`src/rtl/sector_cache_arbiter.sv`:
```
// Shares one port of the sector cache RAM between the drive serializer (0) and the
// storage loader (1) as whole-sector bursts, and tracks the held sector's tag/valid/dirty.
module sector_cache_arbiter #(
  parameter int unsigned ADDR_W = 9,
  parameter int unsigned DATA_W = 8,
  parameter int unsigned TAG_W  = 16
) (
  input  logic                clk,
  input  logic                rst_n,
  input  logic [1:0]          req,
  input  logic [1:0]          req_wr,
  input  logic [2*TAG_W-1:0]  req_tag,
  output logic [1:0]          grant,
  input  logic [2*DATA_W-1:0] wdata,
  input  logic [1:0]          wvalid,
  output logic [1:0]          wready,
  input  logic [1:0]          rstrobe,
  output logic [DATA_W-1:0]   rdata,
  output logic [1:0]          rvalid,
  output logic [1:0]          done,
  input  logic                invalidate,
  output logic [TAG_W-1:0]    cache_tag,
  output logic                cache_valid,
  output logic                cache_dirty,
  output logic [ADDR_W-1:0]   ram_addr,
  output logic [DATA_W-1:0]   ram_din,
  output logic                ram_wr_en,
  input  logic [DATA_W-1:0]   ram_dout
);

  typedef enum logic [2:0] {IDLE, WRITE, READ, DRAIN, DONE} state_t;

  localparam logic [ADDR_W-1:0] LAST_ADDR = {ADDR_W{1'b1}};

  state_t              state_q, state_d;
  logic [ADDR_W-1:0]   ptr_q, ptr_d;
  logic                last_grant_q, last_grant_d;
  logic                wr_dir_q, wr_dir_d;
  logic [1:0]          grant_d, done_d, rv_q, rv_d;
  logic [TAG_W-1:0]    tag_d;
  logic                valid_d, dirty_d;
  logic                owner, arb;
  logic                own_req, own_wvalid, own_strobe;
  logic [DATA_W-1:0]   own_wdata;
  logic [TAG_W-1:0]    own_tag;

  // Grant is held through DONE, so its upper bit names the current owner.
  assign owner      = grant[1];
  assign own_req    = req[owner];
  assign own_wvalid = wvalid[owner];
  assign own_strobe = rstrobe[owner];
  assign own_wdata  = owner ? wdata[2*DATA_W-1:DATA_W] : wdata[DATA_W-1:0];
  assign own_tag    = owner ? req_tag[2*TAG_W-1:TAG_W] : req_tag[TAG_W-1:0];
  assign arb        = (req == 2'b11) ? ~last_grant_q : req[1];

  // RAM data has one cycle of latency, so the byte is passed straight through;
  // gating with req drops a byte still in flight when the owner aborts.
  assign rvalid = rv_q & req;
  assign rdata  = (|rvalid) ? ram_dout : '0;

  always_comb begin
    state_d      = state_q;
    ptr_d        = ptr_q;
    last_grant_d = last_grant_q;
    wr_dir_d     = wr_dir_q;
    grant_d      = grant;
    done_d       = '0;
    rv_d         = '0;
    tag_d        = cache_tag;
    valid_d      = cache_valid;
    dirty_d      = cache_dirty;
    wready       = '0;
    ram_addr     = ptr_q;
    ram_din      = '0;
    ram_wr_en    = 1'b0;
    unique case (state_q)
      IDLE: begin
        if (|req) begin
          grant_d      = arb ? 2'b10 : 2'b01;
          last_grant_d = arb;
          wr_dir_d     = req_wr[arb];
          ptr_d        = '0;
          state_d      = req_wr[arb] ? WRITE : READ;
        end
      end
      WRITE: begin
        if (!own_req) begin
          // A partial overwrite leaves the sector incomplete.
          state_d = IDLE;
          grant_d = '0;
          ptr_d   = '0;
          valid_d = 1'b0;
        end else begin
          wready = grant;
          if (own_wvalid) begin
            ram_wr_en = 1'b1;
            ram_din   = own_wdata;
            ptr_d     = ptr_q + ADDR_W'(1);
            if (ptr_q == LAST_ADDR) begin
              ptr_d   = '0;
              state_d = DONE;
              done_d  = grant;
            end
          end
        end
      end
      READ: begin
        if (!own_req) begin
          state_d = IDLE;
          grant_d = '0;
          ptr_d   = '0;
        end else if (own_strobe) begin
          rv_d  = grant;
          ptr_d = ptr_q + ADDR_W'(1);
          if (ptr_q == LAST_ADDR) begin
            ptr_d   = '0;
            state_d = DRAIN;
          end
        end
      end
      DRAIN: begin
        if (!own_req) begin
          state_d = IDLE;
          grant_d = '0;
          ptr_d   = '0;
        end else begin
          state_d = DONE;
          done_d  = grant;
        end
      end
      DONE: begin
        state_d = IDLE;
        grant_d = '0;
        if (wr_dir_q) begin
          tag_d   = own_tag;
          valid_d = 1'b1;
          dirty_d = ~owner;
        end else if (owner) begin
          dirty_d = 1'b0;
        end
      end
      default: state_d = IDLE;
    endcase
    if (invalidate) begin
      valid_d = 1'b0;
      dirty_d = 1'b0;
    end
  end

  always_ff @(posedge clk or negedge rst_n) begin
    if (!rst_n) begin
      state_q      <= IDLE;
      ptr_q        <= '0;
      last_grant_q <= 1'b1;
      wr_dir_q     <= 1'b0;
      grant        <= '0;
      done         <= '0;
      rv_q         <= '0;
      cache_tag    <= '0;
      cache_valid  <= 1'b0;
      cache_dirty  <= 1'b0;
    end else begin
      state_q      <= state_d;
      ptr_q        <= ptr_d;
      last_grant_q <= last_grant_d;
      wr_dir_q     <= wr_dir_d;
      grant        <= grant_d;
      done         <= done_d;
      rv_q         <= rv_d;
      cache_tag    <= tag_d;
      cache_valid  <= valid_d;
      cache_dirty  <= dirty_d;
    end
  end

endmodule
```
`config.mk`:
```
export PLATFORM = ihp-sg13g2
export DESIGN_NAME = sector_cache_arbiter
export DESIGN_NICKNAME = d
export VERILOG_FILES = /design/src/rtl/sector_cache_arbiter.sv
export SDC_FILE = /design/constraint.sdc
export NUM_CORES = 1
export LEC_CHECK = 0
export ABC_CLOCK_PERIOD_IN_PS = 3800
export BUFFER_PORTS_ARGS = -buffer_cell sg13g2_buf_4
export CAP_MARGIN = 20
export CORE_MARGIN = 24
export CORE_UTILIZATION = 45
export CTS_CLUSTER_DIAMETER = 60
export DETAILED_ROUTE_END_ITERATION = 8
export PLACE_DENSITY = 0.77
export SYNTH_ARGS = -nofsm -noshare
export SYNTH_HDL_FRONTEND = slang
export SYNTH_SLANG_ARGS = --single-unit
```
`constraint.sdc`:
```
create_clock -name clk -period 3.8 [get_ports clk]
set_clock_uncertainty 0.15 [all_clocks]
set_input_delay 0.76 -clock clk [delete_from_list [all_inputs] [get_ports clk]]
set_output_delay 0.76 -clock clk [all_outputs]
set_load 0.1 [all_outputs]
```
==> run summary, run 1 <==
GLOBAL ROUTING
----------------------------------------------------------------------------------
Leftover overflow at the end of global routing                                   0
Initial antenna violation count                                                  0
First-pass GRT wire length                                                16300 um
Total track usage                                                           0.0734
Via count of the first global-routing pass                                    2333
Pin count of the biggest net entering global routing                             9

SYNTHESIS
----------------------------------------------------------------------------------
Mean instance size in the synthesized netlist                           14.6 sq um
Cell area after synthesis                                               4100 sq um
Post-synthesis sequential element count                                         38
Number of synthesis warnings                                                     1
Post-synthesis sequential area ratio                                         0.455
Cells after Synth                                                              281
Synthesized-area fraction occupied by and/or/nand/nor cells                  0.299
Number of distinct library cells after synthesis                                27
Fraction of the mapped netlist area in compound gates                        0.163
Main combinational cell family by area after synthesis                simple AND/OR/NAND/NOR gates
Xor/xnor share of the synthesized area                                     0.00354
Multiplexer share of the synthesized area                                   0.0270
Most used DFF post-synth                                              sg13g2_dfrbpq_1
Post-Synthesis Net Count                                                       348

SETUP PATH
----------------------------------------------------------------------------------
Maximum fanout encountered on the critical timing path                           8
Worst EP arrival                                                           1860 ps
Element type at the critical path start                                 input port
Kind of capture point of the worst setup path                          output port
Required time at the endpoint of the critical path                         2890 ps
Worst setup path category                                                in -> out

PLACED DESIGN
----------------------------------------------------------------------------------
Total instance count after detailed placement                                  409
Quantity of I/O buffers inserted on ports                                      118
Post-DP HPWL                                                               9460 um
Worst setup slack before clock tree synthesis                              1040 ps
Routability cong.                                                            0.582

CTS
----------------------------------------------------------------------------------
Post-cts sizing count                                                            0
Number of setup buffers added after CTS                                          0
Post-CTS Hold Buffers                                                            0
Num Clock Sinks                                                                 38
Clk pin slew, worst setup/hold paths                                         40 ps
Buffer cell driving the clock tree root                               sg13g2_buf_4
CTS tree                                                                      done
Clock latency on the worst-skew pair                                        230 ps
Clock Tree Buf Depth                                                             2
H-tree depth                                                                     3
Number of clock buffers inserted by TritonCTS                                    9

STA
----------------------------------------------------------------------------------
Max-slew violation total from the final report                                   0
Fraction of the cycle the final worst path needs                             0.729
Slew at the pin with the worst max-slew slack                               330 ps
Setup TNS                                                                     0 ps
RSZ-0062 raised after global routing                                         false
Achievable frequency                                                       361 MHz
Relative slew slack                                                          0.868
Fin. Hold Viols                                                                  0
Max-fanout violation count                                                       0
Fin crit period                                                            2770 ps
Crit path setup slack, layout                                              1030 ps
Final-report setup violation count                                               0

PWR
----------------------------------------------------------------------------------
Switching share of total power                                               0.424
Part of the power in registers                                               0.403
IR Drop Worst-Case VDD                                                     6900 uV
Internal                                                                   1.08 mW
Pwr Density                                                            313 nW/um^2
Pleak                                                                       212 nW
Clock group share of total power                                             0.095
Psw                                                                       0.795 mW
Combinational share of power                                                 0.502

HOLD PATH
----------------------------------------------------------------------------------
Class of the tightest hold or removal check                             reg -> reg

DETAILED ROUTING
----------------------------------------------------------------------------------
1st-iter DRT viols                                                             213
Per-cell routed wire length                                                26.4 um
Overall routed net length                                                 11100 um
Drt first pass iters                                                             4
Antenna-violating nets left                                                      0
Detailed-route DRC error count                                                   0
Total number of vias                                                          2322
Wire length on Metal4                                                       166 um
Metal2 wire length                                                         6240 um
Metal3 WL post-DR                                                          4700 um
Post-detailed-route via-to-cell ratio                                         5.53

FLOORPLANNING
----------------------------------------------------------------------------------
Vertical die dimension                                                      143 um
FP Rows                                                                         24
Tapcells                                                                         0
Horizontal extent of the die                                                143 um
Starting density of the core                                                 0.475
Die ar.                                                                20600 sq um
I/O Pins                                                                       119
Core area                                                               8620 sq um

FINAL LAYOUT
----------------------------------------------------------------------------------
Final #Nets                                                                    487
Share of layout cells above drive strength 1                                 0.307
Non-filler instance count after layout                                         420
Ant diodes                                                                       0
Signed area change from the synthesized netlist to the final layout          46.3%

OUTCOME
----------------------------------------------------------------------------------
Status                                                                finished clean

JOB
----------------------------------------------------------------------------------
Max-cap check violation count                                                    0

## layout by cell type, fill, tap and decap left out, types with 2 or more instances in the layout
cell and instances:
sg13g2_a21o_1 8, sg13g2_a21oi_1 31, sg13g2_a221oi_1 2, sg13g2_and2_1 34, sg13g2_and3_1 3, sg13g2_and4_1 6
sg13g2_buf_1 25, sg13g2_buf_4 127, sg13g2_dfrbpq_1 38, sg13g2_inv_1 16, sg13g2_mux2_1 5, sg13g2_nand2_1 30
sg13g2_nand2b_1 2, sg13g2_nand3_1 17, sg13g2_nand4_1 6, sg13g2_nor2_1 22, sg13g2_nor2b_1 8, sg13g2_nor3_1 5
sg13g2_o21ai_1 27, sg13g2_or2_1 3
## cells by family after synthesis
| group | count (synthesis) |
|---|---|
| AOI/OAI and AO/OA | 69 |
| and+or+nand+nor | 138 |
| DFF | 38 |
| xor gates and xnor gates | 1 |
| muxes | 6 |
| buffers and inverters | 29 |
## stage by stage
| stage | total power [mW] | hold slack (ps) | area, sq um | util |
|---|---|---|---|---|
| final | 1.88 | 137 | 5990 | 0.695 |
| after global routing | 1.98 | 153 | 5990 | 0.695 |
| after CTS | 1.89 | 140 | 5990 | 0.695 |
| after detailed placement | 1.71 | 129 | 5850 | 0.678 |
| after global placement | 1.69 | 124 | 5850 | 0.678 |
| after floorplan | 1.44 | 135 | 4100 | - |
## registers in the layout (all words and copies together), names as in the netlist, 2 cells and up
signal,count
done,2
ram_addr,9
rv_q,2
state_q,3
grant,2
cache_tag,16
## worst max-delay path, stage by stage
cell and delay (ps):
sg13g2_buf_4 90, sg13g2_mux2_2 150, sg13g2_and4_2 230, sg13g2_nand2_1 190
sg13g2_buf_1 160, sg13g2_nor2_1 100, sg13g2_buf_4 190
## routing by layer
metal | vias up | GRT usage | part of all wire
Metal5 | - | 0 | 0
Metal4 | 0 | 0.000687 | 0.015
Metal3 | 40 | 0.107 | 0.42
Metal2 | 1017 | 0.197 | 0.56
Metal1 | 1265 | - | -
## worst paths after layout
kind	to	slack, ps	from	depth (start not counted)
worst max-delay path	ram_din[1]	1030	req[1]	7
worst min-delay path	cache_tag[2]	140	cache_tag[2]	2
worst max register to register	ram_addr[4]	2070	grant[1]	6
worst min register to register	cache_tag[2]	140	cache_tag[2]	2
max in group asynchronous	grant[0]	2390	rst_n	3
min in group asynchronous	cache_tag[11]	580	rst_n	1
## synthesized netlist by cell type, drive strengths merged, types with 2 or more instances
library cell  instances  share of area
or2                   3         0.0066
a21o                  8          0.025
and2                 34          0.075
nand2b                2         0.0044
dfrbpq               38           0.45
mux2                  6          0.027
a21oi                31          0.069
buf                  15          0.035
o21ai                27          0.060
nand4                 6          0.016
a221oi                2         0.0071
nand3                17          0.038
nor2                 22          0.039
and4                  7          0.025
nor2b                 8          0.018
nand2                30          0.053
and3                  3         0.0093
inv                  14          0.019
nor3                  5          0.011
## final cells by class
class | instances | area [sq um]
clock buffers | 9 | 131
clock inverters | 2 | 10.9
fillers | 441 | 2630
inverters | 14 | 76.2
multi-input cells | 214 | 2020
flip-flops and latches | 38 | 1860
repair buffers | 143 | 1890
## power by group through the flow
stage	Clock [mW]	Sequential, mW	Combinational, mW
2_1_floorplan	0	1.07	0.373
3_5_place_dp	0	0.762	0.946
6_report	0.179	0.755	0.941
3_3_place_gp	0	0.759	0.935
5_1_grt	0.203	0.767	1.01
4_1_cts	0.184	0.756	0.949
(Power assumes the default switching activity.)
==> inputs of run 2 (changes only) <==
ABC_AREA = 1   (was not set)
ABC_CLOCK_PERIOD_IN_PS = 2600   (was 3800)
clock period = 2.6 ns   (was 3.8 ns; I/O delays follow)
==> run 2 against run 1 <==
Compared with the run above:
- core utilization shrank 0.68 points
- register-to-register slack lost 1300 ps
- setup slack worse by 490 ps
- sequential share of layout area grew 0.79 points
- cell count decreased by 0.24%
- sequential power up 42%
- non-clock buffer count is 5 lower
- worst hold slack better by 20 ps
- power is 36% higher
- cell area shrank 2.5%
- routed wire length down 4.1%
- first-iteration DRC count shrank 34%
- critical path type unchanged
==> run summary, run 2 <==
CTS
-------------------------------------------------------------------------------------
Number of clock buffers inserted by TritonCTS                                       9   unchanged
Number of setup buffers added after CTS                                             0   unchanged
Post-cts sizing count                                                               0   unchanged
Clock latency on the worst-skew pair                                           230 ps   about the same
Buffer cell driving the clock tree root                                  sg13g2_buf_4
H-tree depth                                                                        3   unchanged
Post-CTS Hold Buffers                                                               0   unchanged
Num Clock Sinks                                                                    38   unchanged
Clk pin slew, worst setup/hold paths                                            40 ps   about the same
Clock Tree Buf Depth                                                                2   unchanged
CTS tree                                                                         done

STA
-------------------------------------------------------------------------------------
Max-slew violation total from the final report                                      0   unchanged
Setup TNS                                                                        0 ps   unchanged
Fin. Hold Viols                                                                     0   unchanged
Achievable frequency                                                          485 MHz
Final-report setup violation count                                                  0   unchanged
Max-fanout violation count                                                          0   unchanged
Fraction of the cycle the final worst path needs                                0.792
RSZ-0062 raised after global routing                                            false
Fin crit period                                                               2060 ps
Relative slew slack                                                             0.868   about the same
Slew at the pin with the worst max-slew slack                                  330 ps   -0.107 ps
Worst hold slack after final layout                                            157 ps   +19.7 ps

HOLD PATH
-------------------------------------------------------------------------------------
Hold Crit Start                                                           ram_addr[8]
Worst hold path cell count                                                          2   unchanged
Sink of the worst hold path                                               ram_addr[8]
Class of the tightest hold or removal check                                reg -> reg

FLOORPLANNING
-------------------------------------------------------------------------------------
Vertical die dimension                                                         142 um   -1.2%
I/O Pins                                                                          119   unchanged
Starting density of the core                                                    0.465   -0.00979
FP Rows                                                                            24   unchanged
Die ar.                                                                   20100 sq um   -2.4%
Core area                                                                  8490 sq um   -1.5%
Horizontal extent of the die                                                   142 um   -1.2%
Tapcells                                                                            0   unchanged

SETUP PATH
-------------------------------------------------------------------------------------
Worst r2r dst                                                            cache_tag[6]
Element type at the critical path start                                    input port
Kind of capture point of the worst setup path                             output port
Worst EP arrival                                                              1390 ps   -470 ps
Worst reg-to-reg setup slack                                                   810 ps   -1260 ps
Required time at the endpoint of the critical path                            1930 ps   -960 ps
Worst reg-to-reg path cell count                                                   10   +4
Maximum fanout encountered on the critical timing path                              8   unchanged
Critical register-to-register path startpoint                                grant[1]
Worst setup path category                                                   in -> out

SYNTHESIS
-------------------------------------------------------------------------------------
Post-synthesis sequential area ratio                                            0.471   +0.0167
Cell taking the most area after synthesis                                sg13g2_dfrbpq_1
Yosys top cell area share                                                       0.471   +0.0167
Main combinational cell family by area after synthesis                   simple AND/OR/NAND/NOR gates
Top cells by area in the synthesized netlist                             sg13g2_dfrbpq_1 (47%), sg13g2_nand2_1 (9.0%), sg13g2_a21oi_1 (7.1%)
Post-synthesis sequential element count                                            38   unchanged
Number of distinct library cells after synthesis                                   26   -3.7%
Mean instance size in the synthesized netlist                              14.1 sq um   -3.2%
Fraction of the mapped netlist area in compound gates                           0.149   -0.0142
Xor/xnor share of the synthesized area                                         0.0147   +0.0112
Cell area after synthesis                                                  3950 sq um   -3.5%
Most used DFF post-synth                                                 sg13g2_dfrbpq_1
Number of synthesis warnings                                                        1   unchanged
Post-Synthesis Net Count                                                          347   -0.29%
Most instantiated library cell after synthesis                           sg13g2_nand2_1
Commonest cells in the netlist                                           sg13g2_nand2_1 (49), sg13g2_dfrbpq_1 (38), sg13g2_a21oi_1 (31), sg13g2_nor2_1 (31), sg13g2_o21ai_1 (31)
Cells after Synth                                                                 280   -0.36%
Multiplexer share of the synthesized area                                           0   -0.0270
Synthesized-area fraction occupied by and/or/nand/nor cells                     0.306   +0.00730

DETAILED ROUTING
-------------------------------------------------------------------------------------
Per-cell routed wire length                                                   25.4 um   -3.9%
Detailed-route DRC error count                                                      0   unchanged
Post-detailed-route via-to-cell ratio                                            5.19   -6.2%
1st-iter DRT viols                                                                141   -34%
Overall routed net length                                                    10700 um   -4.1%
Antenna-violating nets left                                                         0   unchanged
Drt first pass iters                                                                4   unchanged
Total number of vias                                                             2173   -6.4%

FINAL LAYOUT
-------------------------------------------------------------------------------------
Signed area change from the synthesized netlist to the final layout             47.9%
Final #Nets                                                                       486   -0.21%
Register containing the most flip-flops in the final layout                 cache_tag
Most frequent standard cell in the layout excluding fill and tap cells   sg13g2_buf_4
Number of filler instances in the final layout                                    441   unchanged
Number of flip-flops under the largest register name                               16   unchanged
Share of layout cells above drive strength 1                                    0.346   +0.0389
Most used cells in the layout excluding fill and tap cells               sg13g2_buf_4 (127), sg13g2_nand2_1 (49), sg13g2_dfrbpq_1 (38), sg13g2_o21ai_1 (31), sg13g2_a21oi_1 (31)
Ant diodes                                                                          0   unchanged

GLOBAL ROUTING
-------------------------------------------------------------------------------------
Initial antenna violation count                                                     0   unchanged
Pin count of the biggest net entering global routing                                9   unchanged
Total track usage                                                              0.0733   about the same
Leftover overflow at the end of global routing                                      0   unchanged
Via count of the first global-routing pass                                       2263   -3.0%
First-pass GRT wire length                                                   15800 um   -3.1%

PWR
-------------------------------------------------------------------------------------
Pwr Density                                                               437 nW/um^2   +40%
IR Drop Worst-Case VDD                                                        6800 uV   -1.4%
Pleak                                                                          213 nW   about the same

JOB
-------------------------------------------------------------------------------------
Max-cap check violation count                                                       0   unchanged

OUTCOME
-------------------------------------------------------------------------------------
Status                                                                   finished clean

PLACED DESIGN
-------------------------------------------------------------------------------------
Quantity of I/O buffers inserted on ports                                         118   unchanged
Routability cong.                                                               0.599   +2.9%
Post-DP HPWL                                                                  9190 um   -2.9%

==> run 2: worst max-delay path, stage by stage <==
cell	delay, ps
sg13g2_buf_4	80
sg13g2_nand2_1	70
sg13g2_nand2_2	100
sg13g2_nand2_1	140
sg13g2_nor2_2	110
sg13g2_inv_2	80
sg13g2_a21oi_1	90
sg13g2_buf_4	190
==> run 2: area by class of cell <==
type	count	area (sq um)	share of cell area
flip-flops and latches	38	1860	0.319
clock buffers	9	131	0.0224
multi-input cells	211	1860	0.318
repair buffers	138	1860	0.318
inverters	21	122	0.0208
clock inverters	2	10.9	0.00186
==> run 2: worst max path at each step <==
| stage | slack [ps] | startpoint | end |
|---|---|---|---|
| after floorplan | -150 | grant[1] | ram_din[0] |
| after global placement | 600 | req[1] | ram_din[1] |
| after detailed placement | 540 | req[1] | ram_din[7] |
| after CTS | 540 | req[1] | ram_din[7] |
| after global routing | 420 | grant[1] | ram_din[7] |
| final | 540 | req[1] | ram_din[7] |
==> run 2: report_power, final <==
group	total, mW	switching (mW)	internal (mW)
clock	0.263	0.133	0.129
combinational	1.22	0.856	0.364
sequential	1.07	0.0777	0.991
==> run 2: metrics by stage <==
stage          instance area [sq um]  setup WS, ps  utilization  total power [mW]  cells
4_1_cts                         5840           538        0.688              2.57    419
3_3_place_gp                    5700           599        0.671              2.29    408
5_1_grt                         5840           423        0.688              2.69    419
6_report                        5840           540        0.688              2.55    419
3_5_place_dp                    5700           536        0.671              2.30    408
2_1_floorplan                   3950          -152            -              1.97    280
==> run 2: per-layer routing <==
layer   wire, um  GRT usage  vias up
Metal5         0          0        -
Metal4        66          0        0
Metal3      4800      0.114       22
Metal2      5790      0.188      937
Metal1         -          -     1214
==> run 2: kinds of logic (layout without fill, tap and decap cells) <==
kind of cell	count (synthesis)	after routing
AOI/OAI and AO/OA	64	64
and+or+nand+nor	143	143
DFF	38	38
xor gates and xnor gates	4	4
buffers and inverters	31	170
==> inputs of run 3 (changes only) <==
ABC_CLOCK_PERIOD_IN_PS = 2100   (was 2600)
clock period = 2.1 ns   (was 2.6 ns; I/O delays follow)
==> run 3 against run 2 <==
Compared with the run above:
- sequential share of layout area fell by 0.48 points
- combinational power grew 26%
- register-to-register slack worse by 210 ps
- via count up 5.3%
- largest power group unchanged
==> run summary, run 3 (synthesis results as in run 2) <==
FLOORPLANNING
-------------------------------------------------------------------------------------
Starting density of the core                                                    0.465   unchanged
I/O Pins                                                                          119   unchanged
Core area                                                                  8490 sq um   unchanged
Die ar.                                                                   20100 sq um   unchanged
Tapcells                                                                            0   unchanged
Horizontal extent of the die                                                   142 um   unchanged
Vertical die dimension                                                         142 um   unchanged
FP Rows                                                                            24   unchanged

FINAL LAYOUT
-------------------------------------------------------------------------------------
Register containing the most flip-flops in the final layout                 cache_tag
Signed area change from the synthesized netlist to the final layout             50.3%
Number of filler instances in the final layout                                    423   -4.1%
Number of flip-flops under the largest register name                               16   unchanged
Final #Nets                                                                       486   unchanged
Share of layout cells above drive strength 1                                    0.370   +0.0242
Most frequent standard cell in the layout excluding fill and tap cells   sg13g2_buf_4
Most used cells in the layout excluding fill and tap cells               sg13g2_buf_4 (127), sg13g2_nand2_1 (47), sg13g2_dfrbpq_1 (37), sg13g2_o21ai_1 (31), sg13g2_nor2_1 (30)
Final cell area excluding filler cells                                     5930 sq um   +1.6%
Ant diodes                                                                          0   unchanged

CTS
-------------------------------------------------------------------------------------
Num Clock Sinks                                                                    38   unchanged
Clk pin slew, worst setup/hold paths                                            40 ps   about the same
CTS tree                                                                         done
Clock latency on the worst-skew pair                                           230 ps   about the same
Post-CTS Hold Buffers                                                               0   unchanged
Number of setup buffers added after CTS                                             0   unchanged
H-tree depth                                                                        3   unchanged
Number of clock buffers inserted by TritonCTS                                       9   unchanged
Buffer cell driving the clock tree root                                  sg13g2_buf_4
Post-cts sizing count                                                               0   unchanged
Clock Tree Buf Depth                                                                2   unchanged

GLOBAL ROUTING
-------------------------------------------------------------------------------------
Initial antenna violation count                                                     0   unchanged
Via count of the first global-routing pass                                       2239   -1.1%
Leftover overflow at the end of global routing                                      0   unchanged
Pin count of the biggest net entering global routing                                9   unchanged
First-pass GRT wire length                                                   15900 um   +0.37%
Total track usage                                                              0.0739   +0.000610

PLACED DESIGN
-------------------------------------------------------------------------------------
Instance area after placement                                              5760 sq um   +1.0%
Post-DP HPWL                                                                  9420 um   +2.5%
Quantity of I/O buffers inserted on ports                                         118   unchanged
Routability cong.                                                               0.596   -0.50%

STA
-------------------------------------------------------------------------------------
Worst hold slack after final layout                                            148 ps   -8.63 ps
Slew at the pin with the worst max-slew slack                                  282 ps   -47.6 ps
RSZ-0062 raised after global routing                                            false
Setup TNS                                                                        0 ps   unchanged
Fraction of the cycle the final worst path needs                                0.896
Achievable frequency                                                          532 MHz
Fin. Hold Viols                                                                     0   unchanged
Max-slew violation total from the final report                                      0   unchanged
Relative slew slack                                                             0.887   +0.0190
Final-report setup violation count                                                  0   unchanged
Fin crit period                                                               1880 ps
Max-fanout violation count                                                          0   unchanged

SETUP PATH
-------------------------------------------------------------------------------------
Required time at the endpoint of the critical path                            1530 ps   -400 ps
Worst EP arrival                                                              1310 ps   -80 ps
Worst reg-to-reg setup slack                                                   600 ps   -210 ps
Kind of capture point of the worst setup path                             output port
Worst reg-to-reg path cell count                                                    8   -2
Maximum fanout encountered on the critical timing path                              8   unchanged
Element type at the critical path start                                     flip-flop
Worst setup path category                                                  reg -> out

JOB
-------------------------------------------------------------------------------------
Max-cap check violation count                                                       0   unchanged

PWR
-------------------------------------------------------------------------------------
Pwr Density                                                               544 nW/um^2   +25%
IR Drop Worst-Case VDD                                                        4510 uV   -34%
Pleak                                                                          207 nW   -2.5%

DETAILED ROUTING
-------------------------------------------------------------------------------------
Antenna-violating nets left                                                         0   unchanged
Total number of vias                                                             2289   +5.3%
1st-iter DRT viols                                                                110   -22%
Per-cell routed wire length                                                   25.9 um   +2.1%
Overall routed net length                                                    11000 um   +3.3%
Post-detailed-route via-to-cell ratio                                            5.40   +4.1%
Detailed-route DRC error count                                                      0   unchanged
Drt first pass iters                                                                4   unchanged

HOLD PATH
-------------------------------------------------------------------------------------
Class of the tightest hold or removal check                                reg -> reg
Worst hold path cell count                                                          2   unchanged

OUTCOME
-------------------------------------------------------------------------------------
Status                                                                   finished clean

[run 3: final timing paths]
kind                                 start           end
worst max register to register    grant[1]  cache_tag[6]
worst max-delay path            state_q[0]    ram_din[6]
worst min-delay path              wr_dir_q      wr_dir_q
max in group asynchronous            rst_n  cache_tag[5]
worst min register to register    wr_dir_q      wr_dir_q
min in group asynchronous            rst_n   ram_addr[6]
[run 3: final cells by class]
| class | count | area (sq um) | area share |
|---|---|---|---|
| multi-input combinational | 211 | 1910 | 0.322 |
| timing repair buffer | 138 | 1860 | 0.313 |
| inverter | 21 | 125 | 0.0211 |
| clock inverter | 2 | 10.9 | 0.00183 |
| clock buffer | 14 | 167 | 0.0281 |
| sequential | 38 | 1860 | 0.314 |
[run 3: where the power goes]
group	switching, mW	internal [mW]
Clock	0.176	0.187
Sequential	0.0953	1.23
Combinational	1.09	0.454
[run 3: metal layers]
metal   vias to the layer above  wire (um)  track usage  part of all wire
Metal1                     1220          -            -                 -
Metal4                        6        161     0.000937             0.015
Metal5                        -          8            0           0.00073
Metal3                       49       4880        0.116              0.44
Metal2                     1014       5950        0.187              0.54
[run 3: stage by stage]
stage	utilization	instances	setup WS [ps]	power, mW
5_1_grt	0.699	424	85.6	3.39
4_1_cts	0.699	424	219	3.24
3_5_place_dp	0.678	408	340	2.88
3_3_place_gp	0.678	408	391	2.86
2_1_floorplan	-	280	9.62	2.45
6_report	0.699	424	219	3.23
[run 3: critical path, cell delays in order (launching register included)]
cell and delay, ps:
sg13g2_dfrbpq_1 240, sg13g2_inv_1 70, sg13g2_nor3_2 180, sg13g2_nand2_2 140
sg13g2_nor2_2 120, sg13g2_inv_4 80, sg13g2_a21oi_2 70, sg13g2_buf_4 180
